===== config.mk =====
export PLATFORM = asap7
export DESIGN_NAME = serial_tx_arbiter_flat
export DESIGN_NICKNAME = d
export VERILOG_FILES = /design/src/rtl/serial_tx_pkg.sv /design/src/rtl/serial_tx_arbiter_if.sv /design/src/rtl/serial_tx_frame.sv /design/src/rtl/serial_tx_arbiter.sv /design/src/flat_wrapper.sv
export SDC_FILE = /design/constraint.sdc
export NUM_CORES = 1
export LEC_CHECK = 0
export BUFFER_PORTS_ARGS = -buffer_cell BUFx3_ASAP7_75t_R
export CAP_MARGIN = 20
export CORE_ASPECT_RATIO = 1.25
export CORE_MARGIN = 1
export CORE_UTILIZATION = 60
export CORNER = TC
export CTS_CLUSTER_DIAMETER = 30
export DETAILED_ROUTE_END_ITERATION = 10
export PLACE_DENSITY_LB_ADDON = 0.25
export SLEW_MARGIN = 20
export SYNTH_ARGS = -nofsm -noshare
export SYNTH_HDL_FRONTEND = slang
export SYNTH_SLANG_ARGS = --single-unit

===== constraint.sdc =====
# times in ps, capacitances in fF
create_clock -name CLK -period 887 [get_ports CLK]
set_clock_uncertainty 10 [all_clocks]
set_input_delay 133.05 -clock CLK [delete_from_list [all_inputs] [get_ports CLK]]
set_output_delay 133.05 -clock CLK [all_outputs]
set_load 2 [all_outputs]

===== src/rtl/serial_tx_pkg.sv =====
// Shared types, constants and the round-robin helper for the UART TX arbiter.
package serial_tx_pkg;

    localparam int unsigned NUM_REQ              = 4;
    localparam int unsigned GID_W                = 2;
    localparam int unsigned DEFAULT_CLKS_PER_BIT = 868;

    typedef enum logic [1:0] {
        IDLE  = 2'd0,
        START = 2'd1,
        DATA  = 2'd2,
        STOP  = 2'd3
    } tx_state_e;

    // First valid index scanning upward from ptr, wrapping; returns ptr if none valid.
    function automatic logic [GID_W-1:0] rr_pick(input logic [NUM_REQ-1:0] valid,
                                                 input logic [GID_W-1:0]   ptr);
        logic [GID_W-1:0] idx;
        rr_pick = ptr;
        for (int k = NUM_REQ - 1; k >= 0; k--) begin
            idx = ptr + GID_W'(k);
            if (valid[idx]) rr_pick = idx;
        end
    endfunction

endpackage


===== src/rtl/serial_tx_arbiter_if.sv =====
// Requester-side byte handshake bundle: valid/data/lock in, one-hot ready out.
interface serial_tx_arbiter_if;
    import serial_tx_pkg::*;

    logic [NUM_REQ-1:0]   req_valid;
    logic [8*NUM_REQ-1:0] req_data;
    logic [NUM_REQ-1:0]   req_lock;
    logic [NUM_REQ-1:0]   req_ready;

    modport master (output req_valid, output req_data, output req_lock, input  req_ready);
    modport slave  (input  req_valid, input  req_data, input  req_lock, output req_ready);
endinterface


===== src/rtl/serial_tx_frame.sv =====
// 8N1 framer: baud counter, shift register and START/DATA/STOP sequencing.
module serial_tx_frame
    import serial_tx_pkg::*;
#(
    parameter int unsigned CLKS_PER_BIT = DEFAULT_CLKS_PER_BIT
) (
    input  logic       clk,
    input  logic       rst_n,
    input  logic       load_i,
    input  logic [7:0] byte_i,
    output logic       busy_o,
    output logic       tx_o
);

    localparam int unsigned      CNT_W    = (CLKS_PER_BIT > 1) ? $clog2(CLKS_PER_BIT) : 1;
    localparam logic [CNT_W-1:0] CNT_LAST = CNT_W'(CLKS_PER_BIT - 1);

    tx_state_e        state_q, state_d;
    logic [CNT_W-1:0] cnt_q, cnt_d;
    logic [2:0]       idx_q, idx_d;
    logic [7:0]       shreg_q, shreg_d;
    logic             tx_q, tx_d;
    logic             busy_q, busy_d;
    logic             bit_end_c;

    // State and datapath registers; reset forces the line idle-high at once.
    always_ff @(posedge clk or negedge rst_n) begin
        if (!rst_n) begin
            state_q <= IDLE;
            cnt_q   <= '0;
            idx_q   <= '0;
            shreg_q <= '0;
            tx_q    <= 1'b1;
            busy_q  <= 1'b0;
        end else begin
            state_q <= state_d;
            cnt_q   <= cnt_d;
            idx_q   <= idx_d;
            shreg_q <= shreg_d;
            tx_q    <= tx_d;
            busy_q  <= busy_d;
        end
    end

    // Next-state sequencing; line and busy are registered from the next state.
    always_comb begin
        state_d   = state_q;
        cnt_d     = cnt_q;
        idx_d     = idx_q;
        shreg_d   = shreg_q;
        bit_end_c = (cnt_q == CNT_LAST);

        if (state_q != IDLE) cnt_d = bit_end_c ? '0 : cnt_q + CNT_W'(1);

        case (state_q)
            IDLE: begin
                if (load_i) begin
                    state_d = START;
                    shreg_d = byte_i;
                    cnt_d   = '0;
                    idx_d   = '0;
                end
            end
            START: if (bit_end_c) state_d = DATA;
            DATA: begin
                if (bit_end_c) begin
                    shreg_d = {1'b0, shreg_q[7:1]};
                    idx_d   = idx_q + 3'(1);
                    if (idx_q == 3'd7) state_d = STOP;
                end
            end
            STOP: if (bit_end_c) state_d = IDLE;
            default: state_d = IDLE;
        endcase

        case (state_d)
            START:   tx_d = 1'b0;
            DATA:    tx_d = shreg_d[0];
            default: tx_d = 1'b1;
        endcase
        busy_d = (state_d != IDLE);
    end

    assign busy_o = busy_q;
    assign tx_o   = tx_q;

endmodule


===== src/rtl/serial_tx_arbiter.sv =====
// Round-robin arbiter with optional per-requester lock sharing one UART TX line.
module serial_tx_arbiter
    import serial_tx_pkg::*;
#(
    parameter int unsigned CLKS_PER_BIT = DEFAULT_CLKS_PER_BIT
) (
    input  logic             CLK,
    input  logic             RST_N,
    serial_tx_arbiter_if.slave req,
    output logic             serialOut,
    output logic             busy,
    output logic [GID_W-1:0] grant_id
);

    logic [GID_W-1:0] ptr_q, ptr_d;
    logic [GID_W-1:0] grant_q, grant_d;
    logic             lock_q, lock_d;
    logic [GID_W-1:0] winner_c;
    logic             accept_c;
    logic [7:0]       byte_c;

    // Pointer, lock flag and last grant.
    always_ff @(posedge CLK or negedge RST_N) begin
        if (!RST_N) begin
            ptr_q   <= '0;
            grant_q <= '0;
            lock_q  <= 1'b0;
        end else begin
            ptr_q   <= ptr_d;
            grant_q <= grant_d;
            lock_q  <= lock_d;
        end
    end

    // Winner selection and combinational one-hot ready while the framer is idle.
    always_comb begin
        ptr_d         = ptr_q;
        grant_d       = grant_q;
        lock_d        = lock_q;
        req.req_ready = '0;

        winner_c = rr_pick(req.req_valid, ptr_q);
        if (lock_q && req.req_valid[grant_q]) winner_c = grant_q;

        accept_c = !busy && (|req.req_valid);
        byte_c   = req.req_data[{winner_c, 3'b000} +: 8];

        if (accept_c) begin
            req.req_ready[winner_c] = 1'b1;
            grant_d = winner_c;
            lock_d  = req.req_lock[winner_c];
            ptr_d   = winner_c + GID_W'(1);
        end
    end

    serial_tx_frame #(
        .CLKS_PER_BIT (CLKS_PER_BIT)
    ) u_frame (
        .clk    (CLK),
        .rst_n  (RST_N),
        .load_i (accept_c),
        .byte_i (byte_c),
        .busy_o (busy),
        .tx_o   (serialOut)
    );

    assign grant_id = grant_q;

endmodule


===== src/flat_wrapper.sv =====
// flat-port wrapper written by rule: the top's interface ports become plain ports
module serial_tx_arbiter_flat import serial_tx_pkg::*;
#(
    parameter int unsigned CLKS_PER_BIT = DEFAULT_CLKS_PER_BIT
)
  (CLK, RST_N, serialOut, busy, grant_id, req_req_valid, req_req_data, req_req_lock, req_req_ready);
  serial_tx_arbiter_if req_i ();
  input  logic CLK;
  input  logic RST_N;
  output logic serialOut;
  output logic busy;
  output logic [GID_W-1:0] grant_id;
  input wire logic [$bits(req_i.req_valid)-1:0] req_req_valid;
  input wire logic [$bits(req_i.req_data)-1:0] req_req_data;
  input wire logic [$bits(req_i.req_lock)-1:0] req_req_lock;
  output wire logic [$bits(req_i.req_ready)-1:0] req_req_ready;
  assign req_i.req_valid = req_req_valid;
  assign req_i.req_data = req_req_data;
  assign req_i.req_lock = req_req_lock;
  assign req_req_ready = req_i.req_ready;
  serial_tx_arbiter #(.CLKS_PER_BIT(CLKS_PER_BIT)) u_core (.CLK(CLK), .RST_N(RST_N), .req(req_i), .serialOut(serialOut), .busy(busy), .grant_id(grant_id));
endmodule

==> results of run 1 <==
metal layers:
layer,global-route usage,vias up
M3,0.182,166
M4,0.0441,19
M2,0.174,1335
M1,-,993
M7,0,-
M6,0,0
M5,0.0288,0
logic make-up after synthesis:
group / count (synthesis) / synth area share
AO/OA/AOI/OAI: 94 / 0.342
AND/OR/NAND/NOR: 85 / 0.240
flip-flops: 30 / 0.351
buffers and inverters: 29 / 0.0500
XOR/XNOR: 3 / 0.0149
other: 1 / 0.00135
worst max-delay path, stage by stage, from the launching register on:
cell and delay [ps]:
DFFASRHQNx1 87, AND2x2 35, AO21x2 29, AOI22x1 31, NAND2x1 54, NAND2x2 45
AND3x1 32, BUFx3 20
final cells by class:
cell class	count	area, µm²
inverter	20	0.904
tie	30	1.31
clock buffer	7	0.773
fill	298	13.1
clock inverter	1	0.0729
sequential	30	11.4
tap	60	1.75
timing repair buffer	49	4.29
multi-input combinational	182	19.3
final timing paths:
kind,slack (ps),depth (start not counted),endpoint,start
max,358,7,req_req_ready[3],u_core.grant_id[0]$_DFFE_PN0P_
min in group asynchronous,75,1,u_core.u_frame.cnt_q[4]$_DFF_PN0_,RST_N
min reg2reg,56,1,u_core.u_frame.cnt_q[8]$_DFF_PN0_,u_core.u_frame.cnt_q[8]$_DFF_PN0_
max in group asynchronous,737,1,u_core.u_frame.tx_o$_DFF_PN1_,RST_N
min,56,1,u_core.u_frame.cnt_q[8]$_DFF_PN0_,u_core.u_frame.cnt_q[8]$_DFF_PN0_
max reg2reg,515,7,u_core.u_frame.tx_o$_DFF_PN1_,u_core.u_frame.cnt_q[8]$_DFF_PN0_
synth_stat cells:
cell type,number,share of area
OAI22x1,6,0.027
OR3x1,19,0.051
AO21x1,36,0.097
OA211x2,1,0.0036
INVx1,18,0.024
DFFASRHQNx1,30,0.35
AO31x2,6,0.043
OR4x1,2,0.0063
AO222x2,1,0.0054
AOI221x1,1,0.0063
AOI211x1,1,0.0054
AND2x2,24,0.065
OR5x1,2,0.0072
XOR2x2,1,0.0050
OR2x2,8,0.022
XNOR2x2,2,0.0099
AOI21x1,7,0.025
AO21x2,1,0.0032
NOR2x1,7,0.019
TIEHIx1,1,0.0014
OA21x2,15,0.047
AO221x1,9,0.041
NAND2x1,7,0.019
OAI21x1,8,0.029
AND2x4,1,0.0045
AND3x1,11,0.030
AOI22x1,1,0.0045
OA22x2,1,0.0045
BUFx2,5,0.011
NOR3x1,1,0.0050
AND4x1,1,0.0032
NAND2x2,2,0.0090
BUFx3,4,0.011
INVx2,2,0.0036
sequential cells by signal, summed over array words and instances (netlist names):
name and flops:
u_core.u_frame.cnt_q 10, u_core.u_frame.shreg_q 8, u_core.u_frame.idx_q 3, u_core.grant_id 2, u_core.ptr_q 2, u_core.u_frame.state_q 2
u_core.lock_q 1, u_core.u_frame.busy_o 1, u_core.u_frame.tx_o 1
power by group through the flow:
stage            logic, W  clock network (W)  registers [W]
2_1_floorplan  0.00000894                  0      0.0000274
3_3_place_gp    0.0000142                  0      0.0000274
3_5_place_dp    0.0000144                  0      0.0000274
4_1_cts         0.0000144          0.0000296      0.0000265
5_1_grt         0.0000152          0.0000306      0.0000265
6_report        0.0000145          0.0000294      0.0000265
metrics by stage:
step	std cells	power (W)	setup WS (ps)	instance area (µm²)
after floorplan	271	0.0000364	414	33.7
after global placement	371	0.0000417	365	39.0
after detailed placement	371	0.0000418	362	39.0
after CTS	379	0.0000705	359	39.8
after global routing	379	0.0000722	343	39.8
final	379	0.0000704	358	39.8
==> run summary, run 1 <==
number of buffers created by CTS = 5
I/O pins = 50
critical path class = flop to primary output
number of port buffers = 49
Final Max Slew Viols = 0
Max IR drop VDD = 0.592 mV
initial core utilization = 0.612
final setup vio count = 0
switch share = 0.292
critical path peak fanout = 17
clock power share = 0.418
WL M4 = 81 µm
Ant. Diodes = 0
CTS root buf = BUFx2
Reg power frac = 0.377
Max-Cap Viols = 0
Highest Signal Layer = M5
status = finished clean
vias in the first global route = 2427
die width = 8.57 µm
detailed placer's ending HPWL = 482 µm
area of the mapped netlist = 32.4 µm²
most common cell after layout, fill and taps aside = BUFx3
Die Y = 10.2 µm
DRT Pass-1 Iters = 4
M3 WL post-DR = 307 µm
Hold Crit Class = flop to flop
Setup TNS = 0 ps
CP endpoint kind = primary output
Sw Pwr = 0.0000205 W
share of cells above drive strength 1 = 0.382
CTS Buffer Depth = 2
CTS tree = built
Yosys Warn Count = 1
Hold Slack = 56.4 ps
Mapped Avg Cell Area = 0.134 µm²
die area = 87.5 µm²
first-pass GRT wire length = 1000 µm
Placeable Area = 52.9 µm²
Final #Nets = 360
Clock Sink Count = 30
Final ANT Viol Nets = 0
Vias per Instance = 6.63
RSZ-0062 raised after global routing = false
sequential area share after synthesis = 0.351
Leak = 34.1 nW
most frequent cells in the layout = BUFx3, AO21x1, DFFASRHQNx1, TIEHIx1, AND2x2
RePlAce Congestion = 0.547
DRC violations left = 0
clock-pin slew on the worst setup and hold paths = 29 ps
Slew headroom = 0.587
Syn-to-layout area delta = 23.0%
Cell Rows = 30
Fmax = 1890 MHz
Synth Instances = 242
Tot GR Track Use = 0.0878
Pwr Density = 1770 nW/µm²
H-tree levels = 2
1st-iter DRT viols = 35
count of state elements after synthesis = 30
Gate power share = 0.206
crit share post-route = 0.597
library cells used by synthesis = 34
largest net degree at the start of global routing = 31
Startpoint Class = flop
total congestion overflow = 0
WP data required = 744 ps
Util after Layout = 0.752
vias after detailed routing = 2513
min cycle time layout = 529 ps
routed len/inst = 1.60 µm
Final Hold Vio Count = 0
worst skew pair latency = 50 ps
final wirelength = 606 µm
Resize count post-CTS = 0
hold buffer count at CTS = 0
worst-margin pin slew = 132 ps
P_int = 0.0000498 W
M2 WL = 194 µm
WP data arrival = 386 ps
setup repair bufs after CTS = 0
Power figures use the tool's default switching activity.
==> run 2: changes to the inputs <==
- ABC_AREA: default -> 1
- CORE_UTILIZATION: 60 -> 51
- clock period: 887 -> 430 ps (I/O delays scaled with it)
==> run 2 against run 1 <==
The run now ends with negative setup slack unresolved. Die area up 20%. Routed wire length up 6.8%. Final cell count up 20%. Via count up 6.3%. Largest power group unchanged.
==> run summary, run 2 <==
Final Max Slew Viols = 0
1st-iter DRT viols = 32
worst-margin pin slew = 91.8 ps
most numerous cell in the Yosys netlist = INVx1
most common cell after layout, fill and taps aside = BUFx3
DRC violations left = 0
Pwr Density = 3900 nW/µm²
Ant. Diodes = 0
crit share post-route = 1.01
Cell Rows = 33
Reg with most FFs = u_core.u_frame.cnt_q
failing checks = negative setup slack
critical path class = flop to primary output
Hold Slack = 5.71 ps
critical path peak fanout = 7
I/O pins = 50
CTS root buf = BUFx2
vias in the first global route = 2707
Final #Nets = 428
slowest stage cell, crit path = DFFASRHQNx1
commonest cells in the netlist = INVx1, NAND2x1, DFFASRHQNx1, AO21x1, NOR2x1
DRT Pass-1 Iters = 2
Yosys top cell area share = 0.328
CP Cell Sequence = BUFx3, XNOR2x2, OAI21x1, INVx1, OA21x2, OAI21x1, AO21x2, INVx3, NAND2x2, NOR2x2, BUFx6f
total congestion overflow = 0
WP data required = 356 ps
Final ANT Viol Nets = 0
Synth Instances = 288
clock-pin slew on the worst setup and hold paths = 30 ps
CP Buf/Inv Count = 4
final setup vio count = 2
Yosys Warn Count = 1
largest net degree at the start of global routing = 31
Startpoint Class = flop
vias after detailed routing = 2671
top cells by area, synth = DFFASRHQNx1, NAND2x1, INVx1
Worst R2R End = u_core.u_frame.shreg_q[6]$_DFFE_PN0P_
H-tree levels = 2
Slew headroom = 0.713
CTS tree = built
Fmax = 2300 MHz
min cycle time layout = 435 ps
FF-to-FF setup slack = 24 ps
die area = 105 µm²
detailed placer's ending HPWL = 537 µm
RSZ-0062 raised after global routing = true
initial core utilization = 0.529
total power = 0.000172 W
final worst setup slack = -5.35 ps
die width = 9.37 µm
CP endpoint kind = primary output
Largest register FFs = 10
RePlAce Congestion = 0.542
area of the mapped netlist = 34.6 µm²
WP data arrival = 361 ps
count of state elements after synthesis = 30
Top delay family on crit path = compound AO/OA/AOI/OAI gates
dominant cell type by area after synthesis = DFFASRHQNx1
number of buffers created by CTS = 5
Tot GR Track Use = 0.0812
Mapped Avg Cell Area = 0.120 µm²
sequential area share after synthesis = 0.328
Vias per Instance = 5.90
worst skew pair latency = 50 ps
WP depth = 11
library cells used by synthesis = 29
Final Hold Vio Count = 0
cells on worst reg2reg path = 14
CTS Buffer Depth = 2
CP most frequent cell = OAI21x1
Die Y = 11.2 µm
worst reg2reg path startpoint = u_core.ptr_q[1]$_DFFE_PN0P_
async set-or-reset flop fraction in the synthesized netlist = 1.00
Syn-to-layout area delta = 27.0%
Clock Sink Count = 30
Leak = 37.2 nW
Top FF cell, synth = DFFASRHQNx1
Max-Cap Viols = 0
status = complete, but fails checks
Hold Crit Class = primary input to async pin
first-pass GRT wire length = 1130 µm
Top Registers = u_core.u_frame.cnt_q x10, u_core.u_frame.shreg_q x8, u_core.u_frame.idx_q x3
Max IR drop VDD = 1.34 mV
share of cells above drive strength 1 = 0.307
CP peak stage delay = 78 ps
final wirelength = 647 µm
number of port buffers = 49
routed len/inst = 1.43 µm
Placeable Area = 65.4 µm²
most frequent cells in the layout = BUFx3, INVx1, NAND2x1, DFFASRHQNx1, TIEHIx1
==> run 2: changes by cell type after synthesis, moves of 8 or more <==
cell	delta
OR3x1	-14
NAND2x1	+34
AND2x2	-10
OA21x2	-9
OAI21x1	+11
AO21x1	-8
AO221x1	-8
INVx1	+42
NOR2x1	+13
==> run 2: worst max path at each step <==
stage | startpoint | end | slack [ps]
final | u_core.ptr_q[1]$_DFFE_PN0P_ | req_req_ready[1] | -5
after global routing | u_core.ptr_q[1]$_DFFE_PN0P_ | req_req_ready[1] | -20
after CTS | u_core.ptr_q[1]$_DFFE_PN0P_ | req_req_ready[1] | -5
after detailed placement | u_core.ptr_q[0]$_DFFE_PN0P_ | req_req_ready[1] | 4
after global placement | u_core.ptr_q[0]$_DFFE_PN0P_ | req_req_ready[1] | 9
after floorplan | u_core.ptr_q[0]$_DFFE_PN0P_ | req_req_ready[0] | 18
==> run 2: kinds of logic after synthesis <==
kind of cell / share of synthesized area
flops: 0.328
simple gates: 0.277
compound gates: 0.272
other cells: 0.00126
buf+inv: 0.103
xor+xnor: 0.0185
==> run 2: final cells by class <==
| cell class | count | area [µm²] |
|---|---|---|
| tie | 30 | 1.31 |
| timing repair buffer | 66 | 5.95 |
| fill | 405 | 21.4 |
| tap | 66 | 1.92 |
| clock buffer | 8 | 0.816 |
| inverter | 63 | 2.84 |
| multi-input combinational | 190 | 19.8 |
| sequential | 30 | 11.4 |
==> run 2: what timing repair did <==
| item | CTS | global route |
|---|---|---|
| gates cloned | 0 | 0 |
| hold endpoints to repair | 0 | 0 |
| endpoints found under the setup margin | 4 | 4 |
| pin swaps | 9 | 3 |
| hold buffers | 0 | 0 |
| resized for setup | 4 | 2 |
| setup buffers | 8 | 3 |
==> run 2: per-layer routing <==
metal	GRT usage	wire, µm
M2	0.157	214
M7	0	0
M6	0	0
M5	0.0299	33
M4	0.0291	56
M3	0.178	343
==> run 2: where the power goes <==
part           switching, W  internal [W]
combinational     0.0000302     0.0000236
clock             0.0000284     0.0000315
sequential      0.000000326     0.0000577
total             0.0000588      0.000113
==> run 2: per-stage QoR <==
step | util | TNS, ps | cells | setup slack [ps] | cell area (µm²)
2_1_floorplan | - | 0 | 317 | 17.6 | 35.9
3_3_place_gp | 0.641 | 0 | 434 | 9.36 | 41.9
3_5_place_dp | 0.641 | 0 | 434 | 3.97 | 41.9
4_1_cts | 0.667 | -8.17 | 450 | -4.52 | 43.7
5_1_grt | 0.672 | -59.3 | 453 | -20.2 | 44.0
6_report | 0.672 | -10.4 | 453 | -5.35 | 44.0
==> run 3: changes to the inputs <==
==> constraint.sdc (replaced) <==
# times in ps, capacitances in fF
create_clock -name CLK -period 430 [get_ports CLK]
set_clock_uncertainty 10 [all_clocks]
set_input_delay 86 -clock CLK [delete_from_list [all_inputs] [get_ports CLK]]
set_output_delay 86 -clock CLK [all_outputs]
set_load 2 [all_outputs]
==> run 3 against run 2 <==
Register-to-register slack about the same. Highest routed layer unchanged. Count of clock-buffer cells in the layout is the same. Setup slack got worse by 27 ps. Via count increased by 1.1%. Die area did not move. Routed wire length rose by 0.15%. Sequential share of layout area decreased by 0.13 points. Total power is 0.66% lower. Combinational power hardly changed. Sequential power is essentially flat. The flow still finishes with violations (negative setup slack).
==> run summary, run 3 (same netlist as run 2, synthesis figures left out) <==
status = complete, but fails checks
worst-margin pin slew = 90.6 ps
slowest stage cell, crit path = DFFASRHQNx1
final worst setup slack = -32.3 ps
CTS Buffer Depth = 2
CTS root buf = BUFx2
failing checks = negative setup slack
Slew headroom = 0.717
storage element area = 11.4 µm²
RePlAce Congestion = 0.562
Tot GR Track Use = 0.0800
Final Max Slew Viols = 0
CP Cell Sequence = BUFx6f, INVx4, NAND2x1, AO21x1, NAND2x1, BUFx3, OAI21x1, AOI21x1, NOR2x2, NAND2x2, NOR2x1, BUFx3
Final ANT Viol Nets = 0
number of buffers created by CTS = 5
total congestion overflow = 0
die area = 105 µm²
Vias per Instance = 5.91
Final Hold Vio Count = 0
min cycle time layout = 462 ps
Final #Nets = 432
first-pass GRT wire length = 1100 µm
largest net degree at the start of global routing = 31
WP data arrival = 366 ps
CP Buf/Inv Count = 4
Die Y = 11.2 µm
RSZ-0062 raised after global routing = true
CTS tree = built
CP peak stage delay = 70 ps
dpl ws = 7.03 ps
fill cell count = 410
Hold Slack = 30.9 ps
Syn-to-layout area delta = 27.7%
share of cells above drive strength 1 = 0.309
DRT Pass-1 Iters = 3
vias after detailed routing = 2700
die width = 9.37 µm
I/O pins = 50
H-tree levels = 2
Util after Layout = 0.676
worst skew pair latency = 50 ps
Startpoint Class = flop
clock-pin slew on the worst setup and hold paths = 29 ps
DRC violations left = 0
Fmax = 2160 MHz
Max IR drop VDD = 1.25 mV
Setup TNS = -116 ps
CP endpoint kind = primary output
vias in the first global route = 2620
final wirelength = 648 µm
Ant. Diodes = 0
Top delay family on crit path = buffers and inverters
Max-Cap Viols = 0
most frequent cells in the layout = BUFx3, INVx1, NAND2x1, DFFASRHQNx1, TIEHIx1
final setup vio count = 4
1st-iter DRT viols = 53
critical path class = flop to primary output
number of port buffers = 49
crit share post-route = 1.08
WP data required = 334 ps
Leak = 37.7 nW
Top Registers = u_core.u_frame.cnt_q x10, u_core.u_frame.shreg_q x8, u_core.u_frame.idx_q x3
Reg with most FFs = u_core.u_frame.cnt_q
Largest register FFs = 10
Clock Sink Count = 30
detailed placer's ending HPWL = 533 µm
initial core utilization = 0.529
Placeable Area = 65.4 µm²
Hold Crit Class = primary input to async pin
Cell Rows = 33
most common cell after layout, fill and taps aside = BUFx3
critical path peak fanout = 6
routed len/inst = 1.42 µm
Multi-input gate area = 19.7 µm²
Pwr Density = 3860 nW/µm²
## run 3: changes by cell type in the layout (fill, tap and decap cells not counted)
| cell | before | now |
|---|---|---|
| BUFx6f | 3 | 2 |
| NAND2x2 | 8 | 7 |
| INVx4 | 0 | 1 |
| INVx3 | 2 | 1 |
| BUFx3 | 63 | 67 |
| NAND2x1 | 39 | 40 |
| BUFx2 | 6 | 7 |
| INVx1 | 59 | 60 |
| INVx2 | 2 | 1 |
## run 3: worst register-to-register path, stage by stage, from the launching register on
cell and delay, ps:
DFFASRHQNx1 70, BUFx6f 28, XOR2x2 42, BUFx3 24, NOR2x1 13, OAI21x1 18
AOI21x1 16, NOR2x1 16, OAI21x1 19, NAND2x2 23, BUFx3 36, NAND2x1 14
AO21x1 24, NAND2x1 15, AO21x1 19
## run 3: path summary, 6_finish.rpt
| kind | depth (start not counted) | endpoint | start | slack (ps) |
|---|---|---|---|---|
| worst max-delay path | 12 | req_req_ready[0] | u_core.ptr_q[0]$_DFFE_PN0P_ | -32 |
| worst min-delay path | 1 | u_core.u_frame.cnt_q[4]$_DFF_PN0_ | RST_N | 31 |
| worst max register to register | 14 | u_core.u_frame.shreg_q[6]$_DFFE_PN0P_ | u_core.ptr_q[0]$_DFFE_PN0P_ | 25 |
| worst min register to register | 1 | u_core.u_frame.cnt_q[0]$_DFF_PN0_ | u_core.u_frame.cnt_q[0]$_DFF_PN0_ | 56 |
| max in group asynchronous | 1 | u_core.u_frame.tx_o$_DFF_PN1_ | RST_N | 328 |
| min in group CLK | 5 | u_core.u_frame.shreg_q[7]$_DFFE_PN0P_ | req_req_data[31] | 55 |
## run 3: routing by layer
| metal | global-route usage | wire (µm) | up-vias |
|---|---|---|---|
| M1 | - | - | 1105 |
| M2 | 0.155 | 223 | 1435 |
| M3 | 0.176 | 343 | 132 |
| M4 | 0.0299 | 55 | 28 |
| M5 | 0.0274 | 26 | 0 |
| M6 | 0 | 0 | 0 |
| M7 | 0 | 0 | - |
## run 3: final cells by class
type,instances,area share
multi-input combinational,190,0.446
tie,30,0.0297
inverter,63,0.0643
sequential,30,0.257
clock buffer,8,0.0185
tap,66,0.0435
timing repair buffer,70,0.141
## run 3: per-stage QoR
step	power (W)	area, µm²	instances
floorplan	0.0000977	35.9	317
global placement	0.000110	42.4	439
detailed placement	0.000110	42.4	439
CTS	0.000169	43.8	453
global route	0.000176	44.2	457
finish	0.000171	44.2	457
## run 3: what timing repair did
| action | in CTS | in global routing |
|---|---|---|
| pin swaps | 8 | 4 |
| hold buffers | 0 | 0 |
| resized for setup | 3 | 2 |
| gates cloned | 1 | 0 |
| setup buffers | 5 | 5 |
| setup endpoints to repair | 4 | 10 |
## run 3: where the power goes
| group | switching [W] | internal [W] |
|---|---|---|
| Clock | 0.0000275 | 0.0000315 |
| Combinational | 0.0000301 | 0.0000234 |
| Sequential | 0.000000375 | 0.0000577 |
